**src/rtl/keypad_matrix_scanner.sv**
```systemverilog
// Row/column keypad scanner with press/release debounce and a valid/ready key output.
// Optional auto-repeat is enabled by defining KEYPAD_REPEAT_EN.
module keypad_matrix_scanner #(
    parameter int N_ROWS        = 4,
    parameter int N_COLS        = 4,
    parameter int SCAN_DIV      = 4,
    parameter int DEBOUNCE_CYC  = 8,
    parameter int REPEAT_DELAY  = 1000,
    parameter int REPEAT_PERIOD = 250,
    localparam int CODE_W       = $clog2(N_ROWS * N_COLS)
) (
    input  logic              CLK,
    input  logic              RESET,
    input  logic              scan_en,
    input  logic [N_ROWS-1:0] row_in,
    output logic [N_COLS-1:0] col_drive,
    output logic [CODE_W-1:0] key_code,
    output logic              key_valid,
    input  logic              key_ready,
    output logic              key_down,
    output logic              key_repeat,
    output logic              overrun,
    input  logic              overrun_clr
);
    localparam int ROW_W = $clog2(N_ROWS);
    localparam int COL_W = $clog2(N_COLS);
    localparam int DIV_W = $clog2(SCAN_DIV);
    localparam int DB_W  = $clog2(DEBOUNCE_CYC + 1);
    localparam logic [DIV_W-1:0] DIV_LAST = DIV_W'(SCAN_DIV - 1);
    localparam logic [DB_W-1:0]  DB_LAST  = DB_W'(DEBOUNCE_CYC - 1);
    localparam logic [COL_W-1:0] COL_LAST = COL_W'(N_COLS - 1);

    typedef enum logic [1:0] {ST_SCAN, ST_PRESS_DB, ST_HELD} state_t;

    state_t             r_state, w_state_nxt;
    logic [N_ROWS-1:0]  r_rs_meta, r_rs;
    logic [COL_W-1:0]   r_col, w_col_nxt, w_col_inc;
    logic [ROW_W-1:0]   r_row, w_row_nxt, w_hit_row;
    logic [DIV_W-1:0]   r_div, w_div_nxt;
    logic [DB_W-1:0]    r_db, w_db_nxt;
    logic               r_en;
    logic [CODE_W-1:0]  r_key_code, w_code;
    logic               r_key_valid, r_overrun;
    logic               w_hit, w_sel, w_event, w_event_rep, w_any_evt, w_load;

`ifdef KEYPAD_REPEAT_EN
    localparam int REP_MAX = (REPEAT_DELAY > REPEAT_PERIOD) ? REPEAT_DELAY : REPEAT_PERIOD;
    localparam int REP_W   = $clog2(REP_MAX + 1);
    localparam logic [REP_W-1:0] REP_DLY_LAST = REP_W'(REPEAT_DELAY - 1);
    localparam logic [REP_W-1:0] REP_PER_LAST = REP_W'(REPEAT_PERIOD - 1);
    logic [REP_W-1:0] r_rep, w_rep_nxt;
    logic             r_rep_first, w_rep_first_nxt;
    logic             r_key_repeat;
`else
    logic w_unused_rep;
    assign w_unused_rep = (REPEAT_DELAY > 0) ^ (REPEAT_PERIOD > 0);
`endif

    // Lowest active row wins when several rows are high on the sampled column.
    always_comb begin
        w_hit     = 1'b0;
        w_hit_row = '0;
        for (int unsigned i = 0; i < N_ROWS; i++) begin
            if (r_rs[i] && !w_hit) begin
                w_hit     = 1'b1;
                w_hit_row = ROW_W'(i);
            end
        end
    end

    assign w_sel     = r_rs[r_row];
    assign w_col_inc = (r_col == COL_LAST) ? '0 : r_col + COL_W'(1);
    assign w_code    = CODE_W'(r_row) * CODE_W'(N_COLS) + CODE_W'(r_col);

    always_comb begin
        w_state_nxt = r_state;
        w_col_nxt   = r_col;
        w_row_nxt   = r_row;
        w_div_nxt   = r_div;
        w_db_nxt    = r_db;
        w_event     = 1'b0;
        w_event_rep = 1'b0;
`ifdef KEYPAD_REPEAT_EN
        w_rep_nxt       = r_rep;
        w_rep_first_nxt = r_rep_first;
`endif
        // r_en gates the first enabled cycle so column 0 still gets a full dwell.
        if (!scan_en || !r_en) begin
            w_state_nxt = ST_SCAN;
            w_col_nxt   = '0;
            w_div_nxt   = '0;
            w_db_nxt    = '0;
`ifdef KEYPAD_REPEAT_EN
            w_rep_nxt       = '0;
            w_rep_first_nxt = 1'b1;
`endif
        end else begin
            case (r_state)
                ST_SCAN: begin
                    if (r_div == DIV_LAST) begin
                        w_div_nxt = '0;
                        if (w_hit) begin
                            w_state_nxt = ST_PRESS_DB;
                            w_row_nxt   = w_hit_row;
                            w_db_nxt    = '0;
                        end else begin
                            w_col_nxt = w_col_inc;
                        end
                    end else begin
                        w_div_nxt = r_div + DIV_W'(1);
                    end
                end
                ST_PRESS_DB: begin
                    if (!w_sel) begin
                        w_state_nxt = ST_SCAN;
                        w_div_nxt   = '0;
                        w_db_nxt    = '0;
                    end else if (r_db == DB_LAST) begin
                        w_event     = 1'b1;
                        w_state_nxt = ST_HELD;
                        w_db_nxt    = '0;
`ifdef KEYPAD_REPEAT_EN
                        w_rep_nxt       = '0;
                        w_rep_first_nxt = 1'b1;
`endif
                    end else begin
                        w_db_nxt = r_db + DB_W'(1);
                    end
                end
                ST_HELD: begin
                    if (w_sel) begin
                        w_db_nxt = '0;
                    end else if (r_db == DB_LAST) begin
                        w_state_nxt = ST_SCAN;
                        w_col_nxt   = w_col_inc;
                        w_div_nxt   = '0;
                        w_db_nxt    = '0;
                    end else begin
                        w_db_nxt = r_db + DB_W'(1);
                    end
`ifdef KEYPAD_REPEAT_EN
                    // Repeat timing freezes during release debounce and restarts on a re-press.
                    if (w_sel) begin
                        if (r_db != '0) begin
                            w_rep_nxt       = '0;
                            w_rep_first_nxt = 1'b1;
                        end else if (r_rep == (r_rep_first ? REP_DLY_LAST : REP_PER_LAST)) begin
                            w_event_rep     = 1'b1;
                            w_rep_nxt       = '0;
                            w_rep_first_nxt = 1'b0;
                        end else begin
                            w_rep_nxt = r_rep + REP_W'(1);
                        end
                    end
`endif
                end
                default: w_state_nxt = ST_SCAN;
            endcase
        end
    end

    assign w_any_evt = w_event | w_event_rep;
    assign w_load    = w_any_evt & (~r_key_valid | key_ready);

    always_ff @(posedge CLK) begin
        if (RESET) begin
            r_rs_meta   <= '0;
            r_rs        <= '0;
            r_state     <= ST_SCAN;
            r_col       <= '0;
            r_row       <= '0;
            r_div       <= '0;
            r_db        <= '0;
            r_en        <= 1'b1;
            r_key_code  <= '0;
            r_key_valid <= 1'b0;
            r_overrun   <= 1'b0;
        end else begin
            r_rs_meta <= row_in;
            r_rs      <= r_rs_meta;
            r_state   <= w_state_nxt;
            r_col     <= w_col_nxt;
            r_row     <= w_row_nxt;
            r_div     <= w_div_nxt;
            r_db      <= w_db_nxt;
            r_en      <= scan_en;
            if (w_load) begin
                r_key_code  <= w_code;
                r_key_valid <= 1'b1;
            end else if (r_key_valid && key_ready) begin
                r_key_valid <= 1'b0;
            end
            if (w_any_evt && !w_load) begin
                r_overrun <= 1'b1;
            end else if (overrun_clr) begin
                r_overrun <= 1'b0;
            end
        end
    end

`ifdef KEYPAD_REPEAT_EN
    always_ff @(posedge CLK) begin
        if (RESET) begin
            r_rep        <= '0;
            r_rep_first  <= 1'b1;
            r_key_repeat <= 1'b0;
        end else begin
            r_rep       <= w_rep_nxt;
            r_rep_first <= w_rep_first_nxt;
            if (w_load) begin
                r_key_repeat <= w_event_rep;
            end
        end
    end
    assign key_repeat = r_key_repeat;
`else
    assign key_repeat = 1'b0;
`endif

    assign col_drive = r_en ? ({{(N_COLS-1){1'b0}}, 1'b1} << r_col) : '0;
    assign key_code  = r_key_code;
    assign key_valid = r_key_valid;
    assign key_down  = (r_state == ST_HELD);
    assign overrun   = r_overrun;

endmodule

```
**config.mk**
```make
export PLATFORM = ihp-sg13g2
export DESIGN_NAME = keypad_matrix_scanner
export DESIGN_NICKNAME = d
export VERILOG_FILES = /design/src/rtl/keypad_matrix_scanner.sv
export SDC_FILE = /design/constraint.sdc
export NUM_CORES = 1
export LEC_CHECK = 0
export BUFFER_PORTS_ARGS = -buffer_cell sg13g2_buf_2
export CORE_MARGIN = 24
export CORE_UTILIZATION = 50
export DETAILED_ROUTE_END_ITERATION = 16
export PLACE_DENSITY = 0.75
export SYNTH_ARGS = -nofsm -noshare
export SYNTH_HDL_FRONTEND = slang
export SYNTH_SLANG_ARGS = --single-unit
```
**constraint.sdc**
```tcl
create_clock -name CLK -period 1 [get_ports CLK]
set_input_delay 0.2 -clock CLK [delete_from_list [all_inputs] [get_ports CLK]]
set_output_delay 0.2 -clock CLK [all_outputs]
set_load 0.005 [all_outputs]
```
==> run metrics, run 1 <==
crit path buf inv count 1; Setup CP Type flop to flop; share of layout cells above drive strength 1 19.5%; Finished Layout Cells 231; # fillers 251; initial core utilization 53.5%; clock skew between 0.003 and 0.004 ns; Core Area 0.00490 mm2; Critical Path AT 1.14 ns; crit-path cells mux4_1 -> buf_8 -> mux2_1 -> o21ai_1 -> nor3_1; final worst slack -0.0741 ns; largest net degree at the start of global routing 9; storage element area around 0.0013 mm2; Tmin final 1.07 ns; r2r worst-path depth 5; P_int 0.00173 W; Distinct cells, synth 30; VDD IR max between 4000 and 5000 uV; Antenna Cells 0; area delta synth->final 26.9%; most frequent cells in the layout tiehi, buf_1, dfrbpq_1, buf_2, a21oi_1; placed cells 217; Routed Antenna Nets 0; worst rel slew slack between 80% and 90%; capture point of the worst reg-to-reg path r_db[3]$_SDFFE_PP0P_; post-route cell area 0.00333 mm2; power share of the clock group 21.8%; Worst setup EP type flop; first-pass GRT wire length roughly 7600 um; Port Buf Inserts 19; RD Place Congestion 0.535; H-tree lvl count 2; hold_buf cts 0; synthesized area 0.00262 mm2; CTS Sinks 27; via-per-instance ratio 5.61; per-cell routed wire length 20.3 um; DRT Wirelength ~4700 um; Synth Area per Inst roughly 17 um2; critical hold path startpoint row_in[2]; HPWL Detailed 3710 um; Hold WC Path Type input pin to flop; Leak between 100 and 150 nW; multi-input gate area in the final layout 0.00121 mm2; die area 0.0145 mm2; RSZ-0062 raised after global routing true; Clock transition at path regs 0.05 ns; placed standard-cell area slightly above 0.003 mm2; Hold EP r_rs_meta[2]$_SDFF_PP0_; Vias around 1300; Worst Tran Pin Value approximately 0.25 ns; outcome finished, violations left; share of total power in combinational logic 4.7%; Worst Path Required 1.06 ns; Clock Latency Late Sink approximately 0.2 ns; I/O pin count 21; vias in the first global route 1236; max-fanout violation count 0; Max Cap Violations 0; n_taps 0; Detailed Routing Iterations Pass 1 4; PwrDens 605 mW/mm2; Mapped Cells 158; 1st-iter DRT viols 103; Die Wd 120 um; Final Hold Fails 0; total track usage 4.71%; commonest non-fill, non-tap cell in the layout tiehi; crit-path leading delay family multiplexers; DR DRC count 0; Max Clk Rate 931 MHz; failing checks setup timing; CTS Buf Count 5; startpoint types flop; RR Startpoint r_row[0]$_SDFFE_PP0P_; slowest CP cell mux4_1; Worst path max stage delay between 0.2 and 0.3 ns; Yosys reg bits 27; crit share post-route 107%; Synthesis Warnings 1; sw frac 14.3%; Seq/Total Area, Yosys 50.5%; num rows 18; CTS root buffer buf_4; TritonCTS clock tree done; CTS Buffer Depth 2; gr ovfl total 0; die height 120 um; Psw ~0.00029 W; fin nets 239; antenna violations before repair 0; CP Max Fanout 8; Final Slew Violations 0; R2R Setup Slk -0.07 ns; hold path depth 2; Reg power frac 73.5%; final setup vio count 15
-- cell usage after synthesis --
| master | n | area [um2] |
|---|---|---|
| o21ai_1 | 9 | 81.6 |
| tiehi | 1 | 7.26 |
| buf_8 | 2 | 47.2 |
| nand3_1 | 3 | 27.2 |
| nor3_1 | 8 | 72.6 |
| a21oi_2 | 1 | 14.5 |
| or3_1 | 2 | 25.4 |
| inv_1 | 6 | 32.7 |
| nor4_2 | 1 | 21.8 |
| nor2b_1 | 14 | 127 |
| nor2_1 | 9 | 65.3 |
| mux4_1 | 1 | 38.1 |
| and2_1 | 5 | 45.4 |
| a21o_1 | 1 | 12.7 |
| or2_1 | 4 | 36.3 |
| nand2b_1 | 7 | 63.5 |
| tielo | 1 | 7.26 |
| or4_1 | 3 | 43.5 |
| nor4_1 | 4 | 43.5 |
| mux2_1 | 3 | 54.4 |
| dfrbpq_1 | 27 | 1320 |
| a221oi_1 | 2 | 29.0 |
| a21oi_1 | 16 | 145 |
| nand4_1 | 4 | 43.5 |
| a22oi_1 | 1 | 10.8 |
| buf_2 | 1 | 9.07 |
| and4_1 | 1 | 14.5 |
| nand3b_1 | 5 | 63.5 |
| buf_1 | 6 | 43.5 |
| nand2_1 | 10 | 72.6 |
-- through the flow --
stage	hold slack [ns]	total power (W)	util (%)	TNS [ns]	worst slack [ns]
finish	0.152	0.00201	67.9	-0.536	-0.0741
global route	0.136	0.00208	67.9	-1.29	-0.113
CTS	0.145	0.00202	65.8	-0.323	-0.0691
detailed placement	0.251	0.00159	62.8	-0.437	-0.0559
global placement	0.249	0.00158	62.8	-0.116	-0.0214
floorplan	0.246	0.00156	-	0	0.0266
-- power groups by stage --
stage	Sequential, W	Combinational, W	Clock, W
floorplan	0.00150	0.0000604	0
global placement	0.00150	0.0000832	0
detailed placement	0.00150	0.0000865	0
CTS	0.00148	0.0000886	0.000456
global route	0.00148	0.000107	0.000489
finish	0.00148	0.0000949	0.000438
-- per-layer routing --
layer | up-vias | GRT usage [%] | routed length [um]
Metal2 | 572 | 13.1 | 2690
Metal5 | - | 0 | 1
Metal4 | 2 | 0 | 116
Metal3 | 30 | 6.54 | 1890
Metal1 | 691 | - | -
-- state kept, by name, summed over array words and instances, names as in the netlist --
name       count
r_row          2
r_rs_meta      4
overrun        1
key_code       4
r_rs           4
r_col          2
r_db           4
key_valid      1
r_state        2
r_en           1
r_div          2
-- what timing repair did --
action	4_1_cts	5_1_grt
endpoints found under the setup margin	14	21
setup buffers	4	2
pin swaps	15	3
gates resized for setup	6	14
-- layout make-up --
class                           count  share of cell area [%]
Inverter                            6                    1.09
Clock inverter                      1                   0.164
Timing Repair Buffer               48                    13.7
Sequential cell                    27                    39.9
Clock buffer                        7                    2.62
Multi-Input combinational cell    114                    36.4
Tie cell                           28                    6.11
-- cell families (layout without fill, tap and decap cells) --
| kind of cell | count (synthesis) | count (layout) | synth area share, % |
|---|---|---|---|
| other | 2 | 28 | 0.554 |
| flip-flops | 27 | 27 | 50.5 |
| AO/OA/AOI/OAI | 30 | 30 | 11.2 |
| AND/OR/NAND/NOR | 80 | 80 | 29.2 |
| buffers and inverters | 15 | 62 | 5.05 |
| multiplexers | 4 | 4 | 3.53 |
-- worst max-delay path by stage --
stage / from / to / slack, ns / depth (start not counted)
3_5_place_dp: r_row[0]$_SDFFE_PP0P_ / r_db[3]$_SDFFE_PP0P_ / -0.06 / 5
3_3_place_gp: r_row[0]$_SDFFE_PP0P_ / key_code[2]$_SDFFE_PP0P_ / -0.02 / 4
6_report: r_row[0]$_SDFFE_PP0P_ / r_db[3]$_SDFFE_PP0P_ / -0.07 / 5
4_1_cts: r_row[0]$_SDFFE_PP0P_ / r_db[3]$_SDFFE_PP0P_ / -0.07 / 5
5_1_grt: r_row[0]$_SDFFE_PP0P_ / r_db[3]$_SDFFE_PP0P_ / -0.11 / 5
2_1_floorplan: r_row[0]$_SDFFE_PP0P_ / r_col[1]$_SDFFE_PP0P_ / 0.03 / 5
Note: power is estimated with default switching activity, not from simulation.
==> run 2: changes to the inputs <==
Settings changed: CTS_BUF_LIST from default to sg13g2_buf_16.
==> run metrics, run 2 (synthesized netlist as in run 1, its figures left out) <==
startpoint types flop (unchanged); VDD IR max 12400 uV (was 4750 uV); slowest CP cell mux4_1 (unchanged); crit share post-route 110% (was 107%); crit-path leading delay family multiplexers (unchanged); Finished Layout Cells 231 (unchanged); Leak 111 nW (was 113 nW); H-tree lvl count 2 (unchanged); Worst setup EP type flop (unchanged); Detailed Routing Iterations Pass 1 4 (unchanged); Port Buf Inserts 19 (unchanged); DRT Wirelength 4830 um (was 4690 um); CTS Buffer Depth 2 (unchanged); per-cell routed wire length 20.9 um (was 20.3 um); failing checks setup timing (unchanged); TritonCTS clock tree done (unchanged); Layout Utilization 69.9% (was 67.9%); total power 0.00263 W (was 0.00201 W); CTS Sinks 27 (unchanged); R2R Setup Slk -0.10 ns (was -0.07 ns); r2r worst-path depth 6 (was 5); 1st-iter DRT viols 93 (was 103); crit-path cells mux4_1 -> buf_2 -> buf_1 -> nor4_2 -> or2_1 -> mux2_1 (was mux4_1 -> buf_8 -> mux2_1 -> o21ai_1 -> nor3_1); via-per-instance ratio 5.59 (was 5.61); PwrDens 769 mW/mm2 (was 605 mW/mm2); HPWL Detailed 3710 um (unchanged); CTS root buffer buf_16 (was buf_4); n_taps 0 (unchanged); Routed Antenna Nets 0 (unchanged); antenna violations before repair 0 (unchanged); Die Wd 120 um (unchanged); total track usage 4.73% (was 4.71%); share of layout cells above drive strength 1 19.9% (was 19.5%); CP Max Fanout 3 (was 8); area delta synth->final 30.5% (was 26.9%); num rows 18 (unchanged); die height 120 um (unchanged); Critical Path AT 1.12 ns (was 1.14 ns); placed cells 217 (unchanged); Worst Tran Pin Value 0.243 ns (was 0.251 ns); Antenna Cells 0 (unchanged); RR Startpoint r_row[0]$_SDFFE_PP0P_ (unchanged); fin nets 239 (unchanged); Max Cap Violations 0 (unchanged); outcome finished, violations left (unchanged); worst hold margin 0.217 ns (was 0.152 ns); Worst Path Required 1.02 ns (was 1.06 ns); Hold EP r_rs_meta[2]$_SDFF_PP0_ (unchanged); gr ovfl total 0 (unchanged); I/O pin count 21 (unchanged); Final Slew Violations 0 (unchanged); Hold WC Path Type input pin to flop (unchanged); worst rel slew slack 90.3% (was 90.0%); Setup CP Type flop to flop (unchanged); post-route cell area 0.00342 mm2 (was 0.00333 mm2); Max Clk Rate 907 MHz (was 931 MHz); RD Place Congestion 0.535 (unchanged); final setup vio count 14 (was 15); final worst slack -0.102 ns (was -0.0741 ns); Final Hold Fails 0 (unchanged); max-fanout violation count 0 (unchanged); Clock Latency Late Sink 0.13 ns (was 0.20 ns); clock skew 0.00102 ns (was 0.00397 ns); Clock transition at path regs 0.02 ns (was 0.05 ns); initial core utilization 53.5% (unchanged); Vias 1291 (was 1295); critical hold path startpoint row_in[2] (unchanged); most frequent cells in the layout tiehi, buf_2, dfrbpq_1, buf_1, a21oi_1 (was tiehi, buf_1, dfrbpq_1, buf_2, a21oi_1); first-pass GRT wire length 7720 um (was 7570 um); largest net degree at the start of global routing 9 (unchanged); placed standard-cell area 0.00308 mm2 (unchanged); Critical Path Stages 6 (was 5); Worst path max stage delay 0.25 ns (was 0.28 ns); capture point of the worst reg-to-reg path r_col[1]$_SDFFE_PP0P_ (was r_db[3]$_SDFFE_PP0P_); RSZ-0062 raised after global routing true (unchanged); commonest non-fill, non-tap cell in the layout tiehi (unchanged); CTS Buf Count 5 (unchanged); Tmin final 1.10 ns (was 1.07 ns); hold path depth 2 (unchanged); vias in the first global route 1256 (was 1236); die area 0.0145 mm2 (unchanged); DR DRC count 0 (unchanged); Core Area 0.00490 mm2 (unchanged); crit path buf inv count 2 (was 1)
run 2: changes by cell type in the layout (fill, tap and decap cells not counted), moves of 2 or more:
cell / delta
buf_16: +5
inv_1: +4
buf_8: -3
buf_4: -5
dfrbpq_2: +2
buf_2: +6
inv_2: -2
buf_1: -5
dfrbpq_1: -2
run 2: power by group:
group | internal (W) | switching (W) | total [W]
logic | 0.0000419 | 0.0000528 | 0.0000948
registers | 0.00148 | 0.00000794 | 0.00149
clock network | 0.000737 | 0.000306 | 0.00104
total | 0.00226 | 0.000367 | 0.00263
run 2: routing by layer:
layer	track usage [%]	up-vias	wire length (um)
Metal1	-	687	-
Metal2	12.9	560	2650
Metal3	6.56	44	1910
Metal4	0.231	0	265
Metal5	0	-	0
run 2: what timing repair did:
action / CTS / global route
setup buffers: 3 / 3
hold buffers: 0 / 0
gates resized for setup: 1 / 16
setup endpoints to repair: 12 / 19
pin swaps: 5 / 7
run 2: final cells by class:
class,instances,area [um2]
sequential,27,1330
clock buffer,5,227
clock inverter,3,16.3
inverter,6,32.7
fill,245,1480
multi-input combinational,114,1190
timing repair buffer,48,417
tie,28,203
run 2: how the worst max path moves through the flow:
| stage | start | slack, ns | end |
|---|---|---|---|
| after floorplan | r_row[0]$_SDFFE_PP0P_ | 0.03 | r_col[1]$_SDFFE_PP0P_ |
| after global placement | r_row[0]$_SDFFE_PP0P_ | -0.02 | key_code[2]$_SDFFE_PP0P_ |
| after detailed placement | r_row[0]$_SDFFE_PP0P_ | -0.06 | r_db[3]$_SDFFE_PP0P_ |
| after CTS | r_row[0]$_SDFFE_PP0P_ | -0.05 | r_db[3]$_SDFFE_PP0P_ |
| after global routing | r_row[0]$_SDFFE_PP0P_ | -0.13 | r_col[1]$_SDFFE_PP0P_ |
| final | r_row[0]$_SDFFE_PP0P_ | -0.10 | r_col[1]$_SDFFE_PP0P_ |
run 2: metrics by stage:
stage | setup slack [ns] | setup TNS (ns)
global route | -0.125 | -1.15
finish | -0.102 | -0.530
global placement | -0.0214 | -0.116
CTS | -0.0523 | -0.257
floorplan | 0.0266 | 0
detailed placement | -0.0559 | -0.437
==> run 3: changes to the inputs <==
Settings changed: PLACE_DENSITY 0.75 to 0.72.
Clock period 1 ns to 1.2 ns, I/O delays scaled along.
==> run metrics, run 3 (synthesized netlist as in run 1, its figures left out) <==
1st-iter DRT viols 63 (was 93); RR Startpoint r_row[0]$_SDFFE_PP0P_ (unchanged); share of total power in combinational logic 3.2% (was 3.6%); H-tree lvl count 2 (unchanged); Layout Utilization 65.9% (was 69.9%); RSZ-0062 raised after global routing false (was true); I/O pin count 21 (unchanged); Final Slew Violations 0 (unchanged); area delta synth->final 23.1% (was 30.5%); max-fanout violation count 0 (unchanged); Final Hold Fails 0 (unchanged); placed standard-cell area 0.00297 mm2 (was 0.00308 mm2); via-per-instance ratio 5.90 (was 5.59); Core Area 0.00490 mm2 (unchanged); largest net degree at the start of global routing 9 (unchanged); CTS Sinks 27 (unchanged); die area 0.0145 mm2 (unchanged); sw frac 13.6% (was 14.0%); Max Clk Rate 860 MHz (was 907 MHz); slowest CP cell mux4_1 (unchanged); fin nets 222 (was 239); Hold WC Path Type input pin to flop (unchanged); final setup vio count 0 (was 14); Worst path max stage delay 0.30 ns (was 0.25 ns); VDD IR max 8600 uV (was 12400 uV); Routed Antenna Nets 0 (unchanged); post-route cell area 0.00323 mm2 (was 0.00342 mm2); gr ovfl total 0 (unchanged); crit-path cells mux4_1 -> buf_1 -> nor4_2 -> or2_1 -> mux2_1 (was mux4_1 -> buf_2 -> buf_1 -> nor4_2 -> or2_1 -> mux2_1); n_taps 0 (unchanged); Max Cap Violations 0 (unchanged); PwrDens 672 mW/mm2 (was 769 mW/mm2); total track usage 4.53% (was 4.73%); Port Buf Inserts 19 (unchanged); DRT Wirelength 4440 um (was 4830 um); Reg power frac 57.3% (was 56.7%); storage element area 0.00132 mm2 (was 0.00133 mm2); HPWL Detailed 3410 um (was 3710 um); Vias 1250 (was 1291); Leak 122 nW (was 111 nW); share of layout cells above drive strength 1 13.7% (was 19.9%); Psw 0.000294 W (was 0.000367 W); vias in the first global route 1216 (was 1256); Worst Tran Pin Value 0.303 ns (was 0.243 ns); commonest non-fill, non-tap cell in the layout tiehi (unchanged); startpoint types flop (unchanged); TritonCTS clock tree done (unchanged); worst rel slew slack 87.9% (was 90.3%); worst hold margin 0.255 ns (was 0.217 ns); multi-input gate area in the final layout 0.00115 mm2 (was 0.00119 mm2); total power 0.00217 W (was 0.00263 W); Tmin final 1.16 ns (was 1.10 ns); Worst Path Required 1.22 ns (was 1.02 ns); CTS Buf Count 5 (unchanged); most frequent cells in the layout tiehi, dfrbpq_1, buf_2, a21oi_1, nor2b_1 (was tiehi, buf_2, dfrbpq_1, buf_1, a21oi_1); Detailed Routing Iterations Pass 1 4 (unchanged); per-cell routed wire length 20.9 um (about the same); hold_buf cts 0 (unchanged); power share of the clock group 39.5% (was 39.7%); clock skew 0.000685 ns (was 0.00102 ns); Worst setup EP type flop (unchanged); P_int 0.00187 W (was 0.00226 W); critical hold path startpoint row_in[1] (was row_in[2]); # fillers 241 (was 245); outcome completed (was finished, violations left); Die Wd 120 um (unchanged); Clock Latency Late Sink 0.13 ns (about the same); Critical Path AT 1.18 ns (was 1.12 ns); Setup CP Type flop to flop (unchanged); CTS root buffer buf_16 (unchanged); initial core utilization 53.5% (unchanged); crit share post-route 96.8% (was 110%); antenna violations before repair 0 (unchanged); die height 120 um (unchanged); Antenna Cells 0 (unchanged); crit path launch r_row[0]$_SDFFE_PP0P_ (unchanged); RD Place Congestion 0.534 (was 0.535); Setup TNS 0 ns (was -0.530 ns); first-pass GRT wire length 7200 um (was 7720 um); crit-path leading delay family multiplexers (unchanged); Clock transition at path regs 0.02 ns (about the same); CTS Buffer Depth 2 (unchanged); num rows 18 (unchanged); CP Max Fanout 5 (was 3); DR DRC count 0 (unchanged); crit path buf inv count 1 (was 2)
run 3: cell count changes in the layout (fill, tap and decap cells not counted), sizes merged:
cell	delta
inv	-2
buf	-17
run 3: worst register-to-register path: cells and delay by family, from the launching register on:
kind	cells	stage delay [ns]
buf+inv	1	0.11
flops	1	0.22
mux	2	0.46
simple gates	2	0.26
run 3: final timing paths:
| kind | endpoint | cells past startpoint | slack [ns] |
|---|---|---|---|
| max reg2reg | r_col[1]$_SDFFE_PP0P_ | 5 | 0.04 |
| min | r_rs_meta[1]$_SDFF_PP0_ | 2 | 0.25 |
| max | r_col[1]$_SDFFE_PP0P_ | 5 | 0.04 |
| min reg2reg | r_rs[3]$_SDFF_PP0_ | 1 | 0.26 |
run 3: final cells by class:
class,count,area share [%]
Timing Repair Buffer,31,8.77
Tie cell,28,6.30
Inverter,6,1.01
Clock inverter,1,0.169
Multi-Input combinational cell,114,35.7
Sequential cell,27,41.0
Clock buffer,5,7.03
run 3: repair_timing:
action                     CTS  global route
setup buffers                0             2
gates resized for setup      0             2
setup endpoints to repair    0             3
run 3: power groups by stage:
stage	Clock (W)	Sequential (W)	Combinational [W]
finish	0.000856	0.00124	0.0000699
detailed placement	0	0.00125	0.0000662
global placement	0	0.00125	0.0000651
global route	0.000902	0.00124	0.0000801
floorplan	0	0.00125	0.0000504
CTS	0.000868	0.00124	0.0000666
run 3: through the flow:
stage | instances | worst slack [ns]
after floorplan | 184 | 0.155
after global placement | 204 | 0.112
after detailed placement | 204 | 0.0772
after CTS | 210 | 0.0726
after global routing | 212 | 0.00263
final | 212 | 0.0379
run 3: routing by layer:
metal / track usage (%) / vias up / wire length (um)
Metal3: 6.91 / 33 / 2000
Metal4: 0 / 2 / 132
Metal5: 0 / - / 25
Metal1: - / 652 / -
Metal2: 11.8 / 563 / 2280
